File: src/rtl/gomoku_pkg.sv
// Shared types and constants for the gomoku front-panel input controller.
// Optional feature macro: GOMOKU_AUTOREPEAT_EN (auto-repeat of held direction buttons).
package gomoku_pkg;

  // Controller FSM states
  typedef enum logic [1:0] {
    NAV  = 2'd0,
    REQ  = 2'd1,
    WAIT = 2'd2
  } state_e;

  // Resolved command after priority selection among simultaneous pulses
  typedef enum logic [2:0] {
    CMD_NONE   = 3'd0,
    CMD_CENTER = 3'd1,
    CMD_UP     = 3'd2,
    CMD_DOWN   = 3'd3,
    CMD_LEFT   = 3'd4,
    CMD_RIGHT  = 3'd5
  } cmd_e;

  // Button indices into the conditioned pulse vector
  localparam int BTN_C   = 0;
  localparam int BTN_U   = 1;
  localparam int BTN_D   = 2;
  localparam int BTN_L   = 3;
  localparam int BTN_R   = 4;
  localparam int NUM_BTN = 5;

  localparam int BOARD_N_DEF = 15;

  // Width of a board coordinate for a board of side n
  function automatic int coord_w(input int n);
    return (n > 1) ? $clog2(n) : 1;
  endfunction

endpackage

File: src/rtl/gomoku_input_ctrl_btn_cond.sv
// Per-button conditioning: 2-FF synchroniser, debounce, rising-edge pulse.
// With GOMOKU_AUTOREPEAT_EN defined and RPT_EN set, a held button also emits
// a pulse REPEAT_DLY cycles after its press pulse and every REPEAT_PER after that.
module btn_cond #(
  parameter int DEBOUNCE_CYC = 250000
`ifdef GOMOKU_AUTOREPEAT_EN
  ,
  parameter int REPEAT_DLY   = 50000000,
  parameter int REPEAT_PER   = 15000000,
  parameter bit RPT_EN       = 1'b1
`endif
) (
  input  logic clk,
  input  logic rst,
  input  logic raw,
  output logic pulse
);

  localparam int DW = (DEBOUNCE_CYC > 1) ? $clog2(DEBOUNCE_CYC) : 1;

  logic          sync1;
  logic          sync2;
  logic          acc;
  logic          acc_d;
  logic [DW-1:0] cnt;
  logic          press;
  logic          next_pulse;

  // First cycle in which the accepted level is high after having been low
  assign press = acc & ~acc_d;

  // Two-stage synchroniser for the asynchronous raw button
  // NOTE: sequential state uses non-blocking assignments so every flop samples pre-edge values.
  always_ff @(posedge clk) begin
    if (!rst) begin
      sync1 <= 1'b0;
      sync2 <= 1'b0;
    end else begin
      sync1 <= raw;
      sync2 <= sync1;
    end
  end

  // Debounce: count while the synchronised level disagrees with the accepted one,
  // restart whenever they agree again, and accept after DEBOUNCE_CYC stable cycles
  always_ff @(posedge clk) begin
    if (!rst) begin
      cnt <= '0;
      acc <= 1'b0;
    end else if (sync2 == acc) begin
      cnt <= '0;
    end else if (cnt == DW'(DEBOUNCE_CYC - 1)) begin
      acc <= sync2;
      cnt <= '0;
    end else begin
      cnt <= cnt + 1'b1;
    end
  end

`ifdef GOMOKU_AUTOREPEAT_EN
  logic rpt_fire;

  if (RPT_EN) begin : g_rpt
    localparam int RMAX = (REPEAT_DLY > REPEAT_PER) ? REPEAT_DLY : REPEAT_PER;
    localparam int RW   = (RMAX > 1) ? $clog2(RMAX) : 1;

    logic [RW-1:0] rpt_cnt;
    logic          held;

    // Held means accepted high and the synchroniser still sees the button down,
    // so a release stops repeats at once rather than after the release debounce
    assign held     = acc & sync2;
    assign rpt_fire = held & ~press & (rpt_cnt == '0);

    // Repeat timer: reload on the press pulse and after each repeat, count down while held
    always_ff @(posedge clk) begin
      if (!rst) begin
        rpt_cnt <= RW'(REPEAT_DLY - 1);
      end else if (!held || press) begin
        rpt_cnt <= RW'(REPEAT_DLY - 1);
      end else if (rpt_fire) begin
        rpt_cnt <= RW'(REPEAT_PER - 1);
      end else begin
        rpt_cnt <= rpt_cnt - 1'b1;
      end
    end
  end else begin : g_no_rpt
    assign rpt_fire = 1'b0;
  end

  assign next_pulse = press | rpt_fire;
`else
  assign next_pulse = press;
`endif

  // Registered one-cycle output pulse and accepted-level history
  always_ff @(posedge clk) begin
    if (!rst) begin
      acc_d <= 1'b0;
      pulse <= 1'b0;
    end else begin
      acc_d <= acc;
      pulse <= next_pulse;
    end
  end

endmodule

File: src/rtl/gomoku_input_ctrl.sv
// Gomoku front-panel input controller: five conditioned buttons, fixed
// priority, wrapping cursor and a valid/ready move handoff to the engine.
// Optional feature macro: GOMOKU_AUTOREPEAT_EN (direction auto-repeat).
module gomoku_input_ctrl
  import gomoku_pkg::*;
#(
  parameter int BOARD_N      = BOARD_N_DEF,
  parameter int DEBOUNCE_CYC = 250000,
  parameter int REPEAT_DLY   = 50000000,
  parameter int REPEAT_PER   = 15000000
) (
  input  logic                          clk,
  input  logic                          rst,
  input  logic                          btn_up,
  input  logic                          btn_down,
  input  logic                          btn_left,
  input  logic                          btn_right,
  input  logic                          btn_center,
  input  logic                          turn_human,
  input  logic                          move_ready,
  output logic [coord_w(BOARD_N)-1:0]   cur_x,
  output logic [coord_w(BOARD_N)-1:0]   cur_y,
  output logic                          move_valid,
  output logic [coord_w(BOARD_N)-1:0]   move_x,
  output logic [coord_w(BOARD_N)-1:0]   move_y,
  output logic                          busy
);

  localparam int            CW    = coord_w(BOARD_N);
  localparam logic [CW-1:0] MAX_C = CW'(BOARD_N - 1);
  localparam logic [CW-1:0] MID_C = CW'(BOARD_N / 2);

  logic [NUM_BTN-1:0] raw;
  logic [NUM_BTN-1:0] pulse;
  cmd_e               cmd;
  state_e             state_q;
  state_e             state_d;
  logic               th_prev;
  logic               turn_rise;
  logic [CW-1:0]      cur_x_d;
  logic [CW-1:0]      cur_y_d;
  logic [CW-1:0]      move_x_d;
  logic [CW-1:0]      move_y_d;

  assign raw[BTN_C] = btn_center;
  assign raw[BTN_U] = btn_up;
  assign raw[BTN_D] = btn_down;
  assign raw[BTN_L] = btn_left;
  assign raw[BTN_R] = btn_right;

  for (genvar i = 0; i < NUM_BTN; i++) begin : g_btn
    btn_cond #(
      .DEBOUNCE_CYC (DEBOUNCE_CYC)
`ifdef GOMOKU_AUTOREPEAT_EN
      ,
      .REPEAT_DLY   (REPEAT_DLY),
      .REPEAT_PER   (REPEAT_PER),
      .RPT_EN       (bit'(i != BTN_C))
`endif
    ) u_btn (
      .clk   (clk),
      .rst   (rst),
      .raw   (raw[i]),
      .pulse (pulse[i])
    );
  end

  assign turn_rise = turn_human & ~th_prev;

  function automatic logic [CW-1:0] dec_wrap(input logic [CW-1:0] v);
    return (v == '0) ? MAX_C : v - 1'b1;
  endfunction

  function automatic logic [CW-1:0] inc_wrap(input logic [CW-1:0] v);
    return (v == MAX_C) ? '0 : v + 1'b1;
  endfunction

  // Fixed priority: center > up > down > left > right; lower pulses are dropped
  always_comb begin
    cmd = CMD_NONE;
    if      (pulse[BTN_C]) cmd = CMD_CENTER;
    else if (pulse[BTN_U]) cmd = CMD_UP;
    else if (pulse[BTN_D]) cmd = CMD_DOWN;
    else if (pulse[BTN_L]) cmd = CMD_LEFT;
    else if (pulse[BTN_R]) cmd = CMD_RIGHT;
  end

  // Next-state, cursor and move latch decode
  // NOTE: every signal gets a default before the case so no path leaves it unassigned (no latches).
  always_comb begin
    state_d  = state_q;
    cur_x_d  = cur_x;
    cur_y_d  = cur_y;
    move_x_d = move_x;
    move_y_d = move_y;
    case (state_q)
      NAV: begin
        case (cmd)
          CMD_CENTER: begin
            if (turn_human) begin
              move_x_d = cur_x;
              move_y_d = cur_y;
              state_d  = REQ;
            end
          end
          CMD_UP:    cur_y_d = dec_wrap(cur_y);
          CMD_DOWN:  cur_y_d = inc_wrap(cur_y);
          CMD_LEFT:  cur_x_d = dec_wrap(cur_x);
          CMD_RIGHT: cur_x_d = inc_wrap(cur_x);
          default:   ;
        endcase
      end
      // move_valid is high for the whole of REQ, so move_ready alone completes the handshake
      REQ:     if (move_ready) state_d = WAIT;
      WAIT:    if (turn_rise)  state_d = NAV;
      default: state_d = NAV;
    endcase
  end

  // State, cursor, move latch and registered decodes of the next state
  always_ff @(posedge clk) begin
    if (!rst) begin
      state_q    <= NAV;
      cur_x      <= MID_C;
      cur_y      <= MID_C;
      move_x     <= '0;
      move_y     <= '0;
      move_valid <= 1'b0;
      busy       <= 1'b0;
      th_prev    <= 1'b0;
    end else begin
      state_q    <= state_d;
      cur_x      <= cur_x_d;
      cur_y      <= cur_y_d;
      move_x     <= move_x_d;
      move_y     <= move_y_d;
      move_valid <= (state_d == REQ);
      busy       <= (state_d != NAV);
      th_prev    <= turn_human;
    end
  end

endmodule

File: config.mk
export PLATFORM = ihp-sg13g2
export DESIGN_NAME = gomoku_input_ctrl
export DESIGN_NICKNAME = d
export VERILOG_FILES = /design/src/rtl/gomoku_pkg.sv /design/src/rtl/gomoku_input_ctrl_btn_cond.sv /design/src/rtl/gomoku_input_ctrl.sv
export SDC_FILE = /design/constraint.sdc
export NUM_CORES = 1
export LEC_CHECK = 0
export BUFFER_PORTS_ARGS = -buffer_cell sg13g2_buf_2
export CORE_UTILIZATION = 60
export CTS_BUF_LIST = sg13g2_buf_8
export DETAILED_ROUTE_END_ITERATION = 16
export PLACE_DENSITY = 0.78
export SYNTH_ARGS = -nofsm -noshare
export SYNTH_HDL_FRONTEND = slang
export SYNTH_HIERARCHICAL = 1
export SYNTH_SLANG_ARGS = --single-unit
File: constraint.sdc
create_clock -name clk -period 1.5 [get_ports clk]
set_clock_uncertainty 0.1 [all_clocks]
set_input_delay 0.225 -clock clk [delete_from_list [all_inputs] [get_ports clk]]
set_output_delay 0.225 -clock clk [all_outputs]
set_load 0.01 [all_outputs]
# Word-level counts from Yosys, hierarchy flattened
# Cells that the tools add are included.
dict set report totals {
  ff_bits 136
  output_inout_bits 18
  input_bits 9
  word_cells 120
}
dict set report classes {
  n_mux 16
  n_bitwise 18
  n_eq_ne 20
  reduce_logical 19
  add_sub_neg 9
}
# op count
set ops {}
lappend ops {{adder 18 x 1 -> 18 bit, second input constant} 5}
lappend ops {{== test 18 bit, second input constant} 5}
lappend ops {{two-way mux 4 bit} 4}
lappend ops {{case mux 4 bit (2 select lines)} 2}
lappend ops {{two-way mux 3 bit} 5}
lappend ops {{OR reduction 3 bit} 5}
lappend ops {{AND reduction 2 bit} 7}
lappend ops {{inverter 1 bit} 12}
lappend ops {{adder 4 x 1 -> 4 bit, second input constant} 2}
lappend ops {{== test 4 bit, second input constant} 2}
lappend ops {{zero test 4 bit} 2}
lappend ops {{two-way mux 2 bit} 4}
lappend ops {{subtractor 4 x 1 -> 4 bit, second input constant} 2}
lappend ops {{bitwise AND 1 bit} 6}
lappend ops {{== test 3 x 2 -> 1 bit, second input constant} 2}
lappend ops {{== test 3 bit, second input constant} 2}
lappend ops {{case mux 2 bit (3 select lines)} 1}
lappend ops {{nonzero test 2 bit} 3}
lappend ops {{== test 1 bit} 5}
lappend ops {{== test 2 x 1 -> 1 bit, second input constant} 2}
lappend ops {{== test 3 x 1 -> 1 bit, second input constant} 1}
lappend ops {{AND reduction 3 bit} 1}
lappend ops {{== test 2 bit, second input constant} 1}
lappend ops {{zero test 2 bit} 1}

# Depth between registers and ports, before layout
# Gate-level depths: netlist (run 1).
dict set report logic_depth {
  ltp_word 9
  ltp_mapped 6
  depth_no_buf 5
}

# Cells and area by module
# The synthesis (run 1) kept the hierarchy.
# module area_per_inst_um2 instances cells_per_inst
set by_module_without_submodules {}
lappend by_module_without_submodules {btn_cond 2095.6 5 107}
lappend by_module_without_submodules {gomoku_input_ctrl 2142.7 1 144}

# Worst setup path before layout (run 1)
# Ideal clock, no wire load.
dict set report synth_timing {
  path_kind {reg-to-reg}
  start {register g_btn[0].u_btn.cnt[1]}
  end {register g_btn[0].u_btn.cnt[16]}
  n_path_buf 0
  arrival_time_ns 0.987
  path_slack_ns 0.272
  stages_incl_launch_ff 5
  t_required_ns 1.259
  synth_period_minus_slack_ns 1.228
  path_cell_list {dfrbpq_1 -> nand4_1 -> nor4_2 -> mux2_1 -> nor4_1}
}
dict set report synth_between {
  elab_chain_cells 2
  word_cells_on_any_way 3
}
# item line_no
set synth_rtl {}
lappend synth_rtl {{start, declared} gomoku_input_ctrl_btn_cond.sv:25} ;# logic [DW-1:0] cnt;
lappend synth_rtl {{start signal, assigned} gomoku_input_ctrl_btn_cond.sv:56} ;# cnt <= cnt + 1'b1;
lappend synth_rtl {{branches (longest 2 deep; another with adder 18 x 1 -> 18 bit)} -}
# Parallel ways; which one is timed is not known.
# A chain may end at the register's enable or synchronous reset.

# Worst setup path in the final report (run 1)
dict set report layout_timing {
  start {register g_btn[3].u_btn.cnt[0]}
  end {register g_btn[3].u_btn.cnt[16]}
}
dict set report layout_between {
  elab_chain_cells 2
  word_cells_on_any_way 3
}
# item line_no
set layout_rtl {}
lappend layout_rtl {{start, declared} gomoku_input_ctrl_btn_cond.sv:25}
lappend layout_rtl {{start signal, assigned} gomoku_input_ctrl_btn_cond.sv:56}
lappend layout_rtl {{branches (longest 2 deep; another with adder 18 x 1 -> 18 bit)} -}
# Parallel ways; which one is timed is not known.

==> flow_summary.ini, run 1 <==
[run_status]
status = finished with violations
violations = fanout limit

[timing]
totalNegativeSetupSlack_ps = 0
fin_crit_sh_pct = 92.6
finalSetupViolCount = 0
max-slew-margin-rel_pct = 85.9
grt_setup_unrepaired = false
fin_hold_ws_ps = 13.2
finalHoldViolCount = 0
fin_ws_ps = 111
drv_fanout = 1
slew_violations = 0
fmax_ghz = 0.720
timing.final.crit_period_ps = 1390
timing_worst_slew_pin_value_ps = 355

[worst_hold_path]
holdPathEnd = th_prev
min_path_cells = 2
hold_start = turn_human
hold_class = primary input to register

[routing]
totalWireLength_um = 17900
drtPass1Iterations = 5
drtIter0Drc = 268
wire_per_inst_um = 19.3
viasPerCell = 5.55
vias = 5157
drc = 0
ant_nets = 0

[synthesis]
synth_flop_cell = dfrbpq_1
synth_cells = 679
avgSynthCellArea_um2 = 18.6
yosysTopAreaCell = dfrbpq_1
synth_area_leaders = dfrbpq_1 52%, xnor2_1 7.6%, nor3_2 6.7%, nor2_1 3.1%, nor4_1 2.9%
synth-seq-cells = 135
syn-cell-area_um2 = 12600
yosysTopAreaCellShare_pct = 52.4
synth_warnings = 8
synth_cell_types = 33
synth_common_cells = 135 x dfrbpq_1, 66 x xnor2_1, 54 x nor2_1, 52 x nor3_2, 38 x inv_1
seq_area_frac_synth_pct = 52.4
synth.most_common_cell = dfrbpq_1

[pwr]
power_mw = 8.52
ir_drop_mv = 5.43
powerDensity_nw_per_um2 = 559
power_leakage_nw = 399

[worst_setup_path]
start_kind = register
cp.required_ps = 1550
arrival_ps = 1440
crit_path_top_delay_cell = nor4_2
critPathMaxStageDelay_ps = 300
path_cells = nand4_1, nor4_2, mux2_1, nor4_1
crit_path_end_kind = register
rr_worst_depth = 4
r2r-end = g_btn[3].u_btn/cnt[16]
path_max_fanout = 5
r2r_setup_slack_ps = 110
critical_path_class = register to register
reg2reg_from = g_btn[3].u_btn/cnt[0]

[place]
placedCellCount = 868
dpl.hpwl_um = 13100
gp_congestion = 0.488
io_buffer_count = 26
placed_area_um2 = 13900
pre_cts_ws_ps = 127

[clock_tree]
path_clk_slew_ps = 30
cts_tree = built
clk_latency_ps = 300
clockBufferDepth = 3
cts_buffers = 49
cts_num_sinks = 135
root_buffer = buf_8
h-tree-depth = 5

[finish]
post-route-util_pct = 75.4
syn2layout_area_growth_pct = 20.7
num_antenna_cells = 0
n_fill_cell = 841
final_cell_area_um2 = 15200
nets = 934
drive_gt1_share_pct = 15.5
final_cells = 930

[grt]
grt_first_pass_wirelength_um = 30900
grt_usage_pct = 7.68
metal4_usage_pct = 0
metal3_usage_pct = 10.6
metal2_usage_pct = 21.4
antenna_found_initial = 0
grt.busiest_layer = Metal2
grt_max_degree = 17
grt_pass1_vias = 5298
grt-ovfl-total = 0

[die]
die_w_um = 180
dieArea_um2 = 32400
initial_utilization_pct = 62.5
ios = 27
well_tap_count = 0
core_area_um2 = 20200
rows = 37
fp.dieH_um = 180

[job]
maxCapViolCount = 0
sequential cells by signal, indices dropped and copies added, names as in the netlist:
signal,count
g_btn.u_btn/acc,5
g_btn.u_btn/acc_d,5
th_prev,1
g_btn.u_btn/sync2,5
move_x,4
g_btn.u_btn/cnt,90
state_q,2
move_y,4
g_btn.u_btn/pulse,5
cur_y,4
cur_x,4
g_btn.u_btn/sync1,5
busy,1
cell type report:
type	count	area (um2)	share of cell area (%)
clock inverter	7	38.1	0.250
tie	135	980	6.43
clock buffer	49	1160	7.58
multi-input combinational	471	5420	35.6
timing repair buffer	95	826	5.42
inverter	38	207	1.36
sequential	135	6610	43.4
repair_timing:
action | CTS | global route
setup endpoints to repair | 0 | 2
resized for setup | 0 | 0
setup buffers | 0 | 1
hold buffers | 5 | 0
hold endpoints to repair | 5 | 0
critical path, delay by kind of cell (launching register included):
| kind | cells | cell delay, ps |
|---|---|---|
| mux | 1 | 220 |
| simple gates | 3 | 700 |
| flops | 1 | 220 |
worst max path at each step:
stage	from	endpoint	slack [ps]
global route	g_btn[1].u_btn/cnt[0]	g_btn[1].u_btn/cnt[10]	30
detailed placement	g_btn[4].u_btn/cnt[1]	g_btn[4].u_btn/cnt[10]	130
CTS	g_btn[3].u_btn/cnt[0]	g_btn[3].u_btn/cnt[17]	110
floorplan	g_btn[0].u_btn/cnt[1]	g_btn[0].u_btn/cnt[16]	270
global placement	g_btn[4].u_btn/cnt[1]	g_btn[4].u_btn/cnt[10]	170
finish	g_btn[3].u_btn/cnt[0]	g_btn[3].u_btn/cnt[16]	110
kinds of logic (layout without fill, tap and decap cells):
group | after synthesis | count (layout) | synth area share [%]
flops | 135 | 135 | 52.4
xor+xnor | 81 | 81 | 9.32
compound gates | 34 | 34 | 2.59
other cells | 6 | 135 | 0.345
simple gates | 340 | 340 | 28.7
mux | 16 | 16 | 2.30
buf+inv | 67 | 189 | 4.31
per-layer routing:
layer / routed length [um] / vias up / part of all wire [%]
Metal5: 0 / - / 0
Metal4: 408 / 0 / 2.3
Metal3: 6940 / 103 / 39
Metal2: 10600 / 2247 / 59
Metal1: - / 2807 / -
where the power goes:
part	total, mW	internal [mW]	switching [mW]
Sequential	4.88	4.87	0.00602
Clock	3.54	2.40	1.15
Combinational	0.0992	0.0262	0.0729
Total	8.52	7.30	1.22
layout by cell type (no fill, tap or decap), types with 12 or more instances in the layout:
| master | instances |
|---|---|
| nor3_1 | 33 |
| mux2_1 | 16 |
| and2_1 | 35 |
| nand2b_1 | 12 |
| xor2_1 | 15 |
| nor3_2 | 52 |
| buf_1 | 59 |
| inv_1 | 45 |
| a21oi_1 | 19 |
| nand4_1 | 25 |
| nand2_1 | 34 |
| buf_2 | 28 |
| tiehi | 135 |
| nor2_1 | 54 |
| xnor2_1 | 66 |
| nand3_1 | 18 |
| dfrbpq_1 | 135 |
| buf_8 | 51 |
| nor4_1 | 34 |
Note: power is estimated with default switching activity, not from simulation.
==> run 2: changes to the inputs <==
--- a/config.mk
+++ b/config.mk
@@ -10,6 +10,7 @@
 export CTS_BUF_LIST = sg13g2_buf_8
 export DETAILED_ROUTE_END_ITERATION = 16
 export PLACE_DENSITY = 0.78
+export RECOVER_POWER = 100
 export SYNTH_ARGS = -nofsm -noshare
 export SYNTH_HDL_FRONTEND = slang
 export SYNTH_HIERARCHICAL = 1
==> constraint.sdc (replaced) <==
create_clock -name clk -period 1.62 [get_ports clk]
set_clock_uncertainty 0.1 [all_clocks]
set_input_delay 0.243 -clock clk [delete_from_list [all_inputs] [get_ports clk]]
set_output_delay 0.243 -clock clk [all_outputs]
set_load 0.01 [all_outputs]
==> run 2 against run 1 <==
The flow still finishes with violations (fanout limit). Flip-flop and latch count unchanged. Clock power decreased by 7.9%. Highest routed layer unchanged. Combinational power decreased by 9.4%. Critical endpoint is now g_btn[1].u_btn/cnt[16]. Setup slack improved by 83 ps. Routed wire length about the same.
==> flow_summary.ini, run 2 (synthesized netlist as in run 1, its figures left out) <==
[grt]
grt_pass1_vias = 5462
antenna_found_initial = 0
grt_first_pass_wirelength_um = 31200
grt_max_degree = 17
grt_usage_pct = 7.76
grt-ovfl-total = 0

[timing]
totalNegativeSetupSlack_ps = 0
fmax_ghz = 0.701
finalHoldViolCount = 0
finalSetupViolCount = 0
drv_fanout = 1
slew_violations = 0
timing.final.crit_period_ps = 1430
timing_worst_slew_pin_value_ps = 430
fin_ws_ps = 194
grt_setup_unrepaired = false
max-slew-margin-rel_pct = 82.9
fin_crit_sh_pct = 88.0

[job]
maxCapViolCount = 0

[place]
pre_cts_ws_ps = 221
io_buffer_count = 26
gp_congestion = 0.485
dpl.hpwl_um = 13100

[clock_tree]
postCtsSetupBuffers = 0
hold_buffers = 5
clockBufferDepth = 3
root_buffer = buf_8
path_clk_slew_ps = 20
h-tree-depth = 5
cts_buffers = 49
clk_latency_ps = 300
cts_num_sinks = 135
ctsResizeCount = 0
cts_tree = built

[routing]
ant_nets = 0
wire_per_inst_um = 19.4
vias = 5157
drt-metal2-wl_um = 10300
viasPerCell = 5.59
drtIter0Drc = 294
drc = 0
metal4WireLength_um = 304
drtPass1Iterations = 4
metal3_wirelength_um = 7320
totalWireLength_um = 17900

[finish]
drive_gt1_share_pct = 7.91
n_fill_cell = 907
nets = 927
largest_reg_flops = 90
num_antenna_cells = 0
syn2layout_area_growth_pct = 16.9
layout_common_cells = 135 x dfrbpq_1, 135 x tiehi, 79 x nor3_1
regMostFlops = g_btn.u_btn/cnt

[die]
rows = 37
dieArea_um2 = 32400
initial_utilization_pct = 62.5
ios = 27
fp.dieH_um = 180
die_w_um = 180
well_tap_count = 0
core_area_um2 = 20200

[worst_hold_path]
min_path_cells = 2
hold_class = primary input to register

[pwr]
ir_drop_mv = 12.6
powerDensity_nw_per_um2 = 533
power_mw = 7.87
power_leakage_nw = 415

[run_status]
violations = fanout limit
status = finished with violations

[worst_setup_path]
arrival_ps = 1470
crit_path_end_kind = register
path_max_fanout = 5
critical_path_class = register to register
cp.required_ps = 1670
rr_worst_depth = 4
start_kind = register
run 2: cell count changes in the layout (fill, tap and decap cells not counted), moves of 3 or more:
cell,delta
buf_1,+14
buf_2,-19
nor3_1,+46
nor3_2,-46
nor4_1,+3
nor4_2,-3
run 2: per-layer routing:
metal,share of wire [%],track usage (%)
Metal2,57,20.9
Metal3,41,11.3
Metal4,1.7,0
Metal5,0,0
run 2: final timing paths:
path / startpoint / slack [ps] / end
max reg2reg: g_btn[1].u_btn/cnt[8] / 190 / g_btn[1].u_btn/cnt[16]
max: g_btn[1].u_btn/cnt[8] / 190 / g_btn[1].u_btn/cnt[16]
min reg2reg: g_btn[2].u_btn/acc_d / 130 / g_btn[2].u_btn/pulse
min: turn_human / 40 / th_prev
run 2: cell type report:
type	count	area, um2	area share, %
clock buffer	49	1160	7.84
clock inverter	7	38.1	0.258
inverter	38	207	1.40
multi-input combinational	471	5050	34.2
sequential	135	6610	44.8
tie	135	980	6.64
timing repair buffer	88	708	4.80
run 2: power breakdown:
part | internal (mW) | switching [mW]
Sequential | 4.51 | 0.00564
Clock | 2.22 | 1.04
Combinational | 0.0245 | 0.0653
Total | 6.76 | 1.11
run 2: critical path: stages (launching register included):
cell and delay (ps):
dfrbpq_1 210, nand4_1 300, nor4_2 310, mux2_1 220, nor4_1 130
run 2: per-stage QoR:
step                      std cells  util, %  cell area [um2]  hold WS, ps
after CTS                       923     75.0            15200         24.8
final                           923     73.0            14800         40.5
after floorplan                 808        -            13600          114
after global placement          862     68.7            13900          119
after detailed placement        862     68.7            13900          123
after global routing            923     73.0            14800         22.0
==> run 3: changes to the inputs <==
--- a/config.mk
+++ b/config.mk
@@ -6,10 +6,10 @@
 export NUM_CORES = 1
 export LEC_CHECK = 0
 export BUFFER_PORTS_ARGS = -buffer_cell sg13g2_buf_2
-export CORE_UTILIZATION = 60
+export CORE_UTILIZATION = 35
 export CTS_BUF_LIST = sg13g2_buf_8
 export DETAILED_ROUTE_END_ITERATION = 16
-export PLACE_DENSITY = 0.78
+export PLACE_DENSITY = 0.5
 export RECOVER_POWER = 100
 export SYNTH_ARGS = -nofsm -noshare
 export SYNTH_HDL_FRONTEND = slang
==> constraint.sdc (replaced) <==
create_clock -name clk -period 1.3 [get_ports clk]
set_clock_uncertainty 0.1 [all_clocks]
set_input_delay 0.195 -clock clk [delete_from_list [all_inputs] [get_ports clk]]
set_output_delay 0.195 -clock clk [all_outputs]
set_load 0.01 [all_outputs]
==> run 3 against run 2 <==
Final cell count grew 3.8%. First-iteration DRC count fell by 39%. Flip-flop and latch count did not move. Worst hold slack better by 7.6 ps. Die area grew 56%. Critical path depth is 1 higher. The flow still finishes with violations (fanout limit). Clock power rose by 25%. Combinational power increased by 36%. Sequential power up 25%. Fmax increased by 14%. Critical endpoint unchanged.
==> flow_summary.ini, run 3 (synthesized netlist as in run 1, its figures left out) <==
[clock_tree]
clk_latency_ps = 300
clockBufferDepth = 3
cts_buffers = 49
cts_num_sinks = 135
h-tree-depth = 5
root_buffer = buf_8
path_clk_slew_ps = 20
cts_tree = built

[timing]
fin_crit_sh_pct = 96.2
finalSetupViolCount = 0
timing.final.crit_period_ps = 1250
fin_hold_ws_ps = 48.2
slew_violations = 0
max-slew-margin-rel_pct = 88.8
timing_worst_slew_pin_value_ps = 280
fmax_ghz = 0.800
drv_fanout = 1
totalNegativeSetupSlack_ps = 0
finalHoldViolCount = 0

[finish]
multi_input_area_um2 = 5490
n_fill_cell = 2112
layout_commonest_cell = tiehi
regMostFlops = g_btn.u_btn/cnt
ff_latch_area_um2 = 6620
syn2layout_area_growth_pct = 23.4
nets = 962
num_antenna_cells = 0
layout_common_cells = 135 x tiehi, 129 x dfrbpq_1, 88 x buf_1
drive_gt1_share_pct = 16.1
largest_reg_flops = 90

[worst_setup_path]
critical_path_class = register to register
cp.required_ps = 1360
path_max_fanout = 6
rr_worst_depth = 5
arrival_ps = 1310
crit_path_end_kind = register
start_kind = register

[routing]
drc = 0
drtPass1Iterations = 4
vias = 5164
metal3_wirelength_um = 7960
drt-metal2-wl_um = 10500
totalWireLength_um = 18600
drtIter0Drc = 179
ant_nets = 0
wire_per_inst_um = 19.4
viasPerCell = 5.39
metal4WireLength_um = 155

[grt]
grt_first_pass_wirelength_um = 30800
grt_usage_pct = 4.95
grt-ovfl-total = 0
antenna_found_initial = 0
grt_max_degree = 17
grt_pass1_vias = 5364

[place]
gp_congestion = 0.455
dpl.hpwl_um = 13300
io_buffer_count = 26

[pwr]
ir_drop_mv = 11.3
powerDensity_nw_per_um2 = 632
power_leakage_nw = 1290

[die]
initial_utilization_pct = 35.9
fp.dieH_um = 225
core_area_um2 = 35100
die_w_um = 225
well_tap_count = 0
dieArea_um2 = 50600
rows = 49
ios = 27

[worst_hold_path]
hold_class = primary input to register
min_path_cells = 3

[run_status]
status = finished with violations
violations = fanout limit

[job]
maxCapViolCount = 0
==> run 3: worst paths after layout <==
path | end | start | slack [ps]
worst max-delay path | g_btn[1].u_btn/cnt[16] | g_btn[1].u_btn/cnt[11] | 50
worst min-delay path | state_q[1] | move_ready | 50
worst max register to register | g_btn[1].u_btn/cnt[16] | g_btn[1].u_btn/cnt[11] | 50
worst min register to register | g_btn[4].u_btn/pulse | g_btn[4].u_btn/acc_d | 130
==> run 3: stage by stage <==
stage | area (um2) | utilization, % | power [mW] | instances | worst slack, ps
global placement | 14100 | 40.3 | 5.78 | 882 | 30.5
global route | 15600 | 44.4 | 10.1 | 958 | -13.2
detailed placement | 14100 | 40.3 | 5.78 | 882 | 7.14
floorplan | 13600 | - | 5.74 | 808 | 71.7
finish | 15600 | 44.4 | 9.84 | 958 | 49.4
CTS | 15400 | 43.9 | 9.93 | 944 | 1.20
==> run 3: cell type report <==
cell class | instances | area share [%]
Clock buffer | 49 | 7.42
Clock inverter | 7 | 0.245
Inverter | 38 | 1.33
Multi-Input combinational cell | 471 | 35.2
Sequential cell | 135 | 42.5
Tie cell | 135 | 6.29
Timing Repair Buffer | 123 | 6.96
==> run 3: report_power, final <==
group	switching [mW]	total (mW)	internal (mW)
sequential	0.00476	5.63	5.62
clock	1.32	4.09	2.77
combinational	0.0877	0.122	0.0345
==> run 3: layer usage <==
layer   vias up  part of all wire (%)  global-route usage [%]
Metal2     2244                    56                    12.5
Metal1     2869                     -                       -
Metal4        0                  0.83                       0
Metal3       51                    43                    7.83
Metal5        -                     0                       0
==> run 3: critical path: stages (launching register included) <==
cell,delay [ps]
dfrbpq_2,220
nand4_1,190
nor4_2,200
buf_2,130
mux2_1,170
nor4_2,110
==> run 3: timing repair <==
action,4_1_cts,5_1_grt
hold buffers,6,0
gates resized for setup,0,19
setup buffers,0,14
endpoints found under the setup margin,2,35
pin swaps,2,11
hold endpoints to repair,6,0
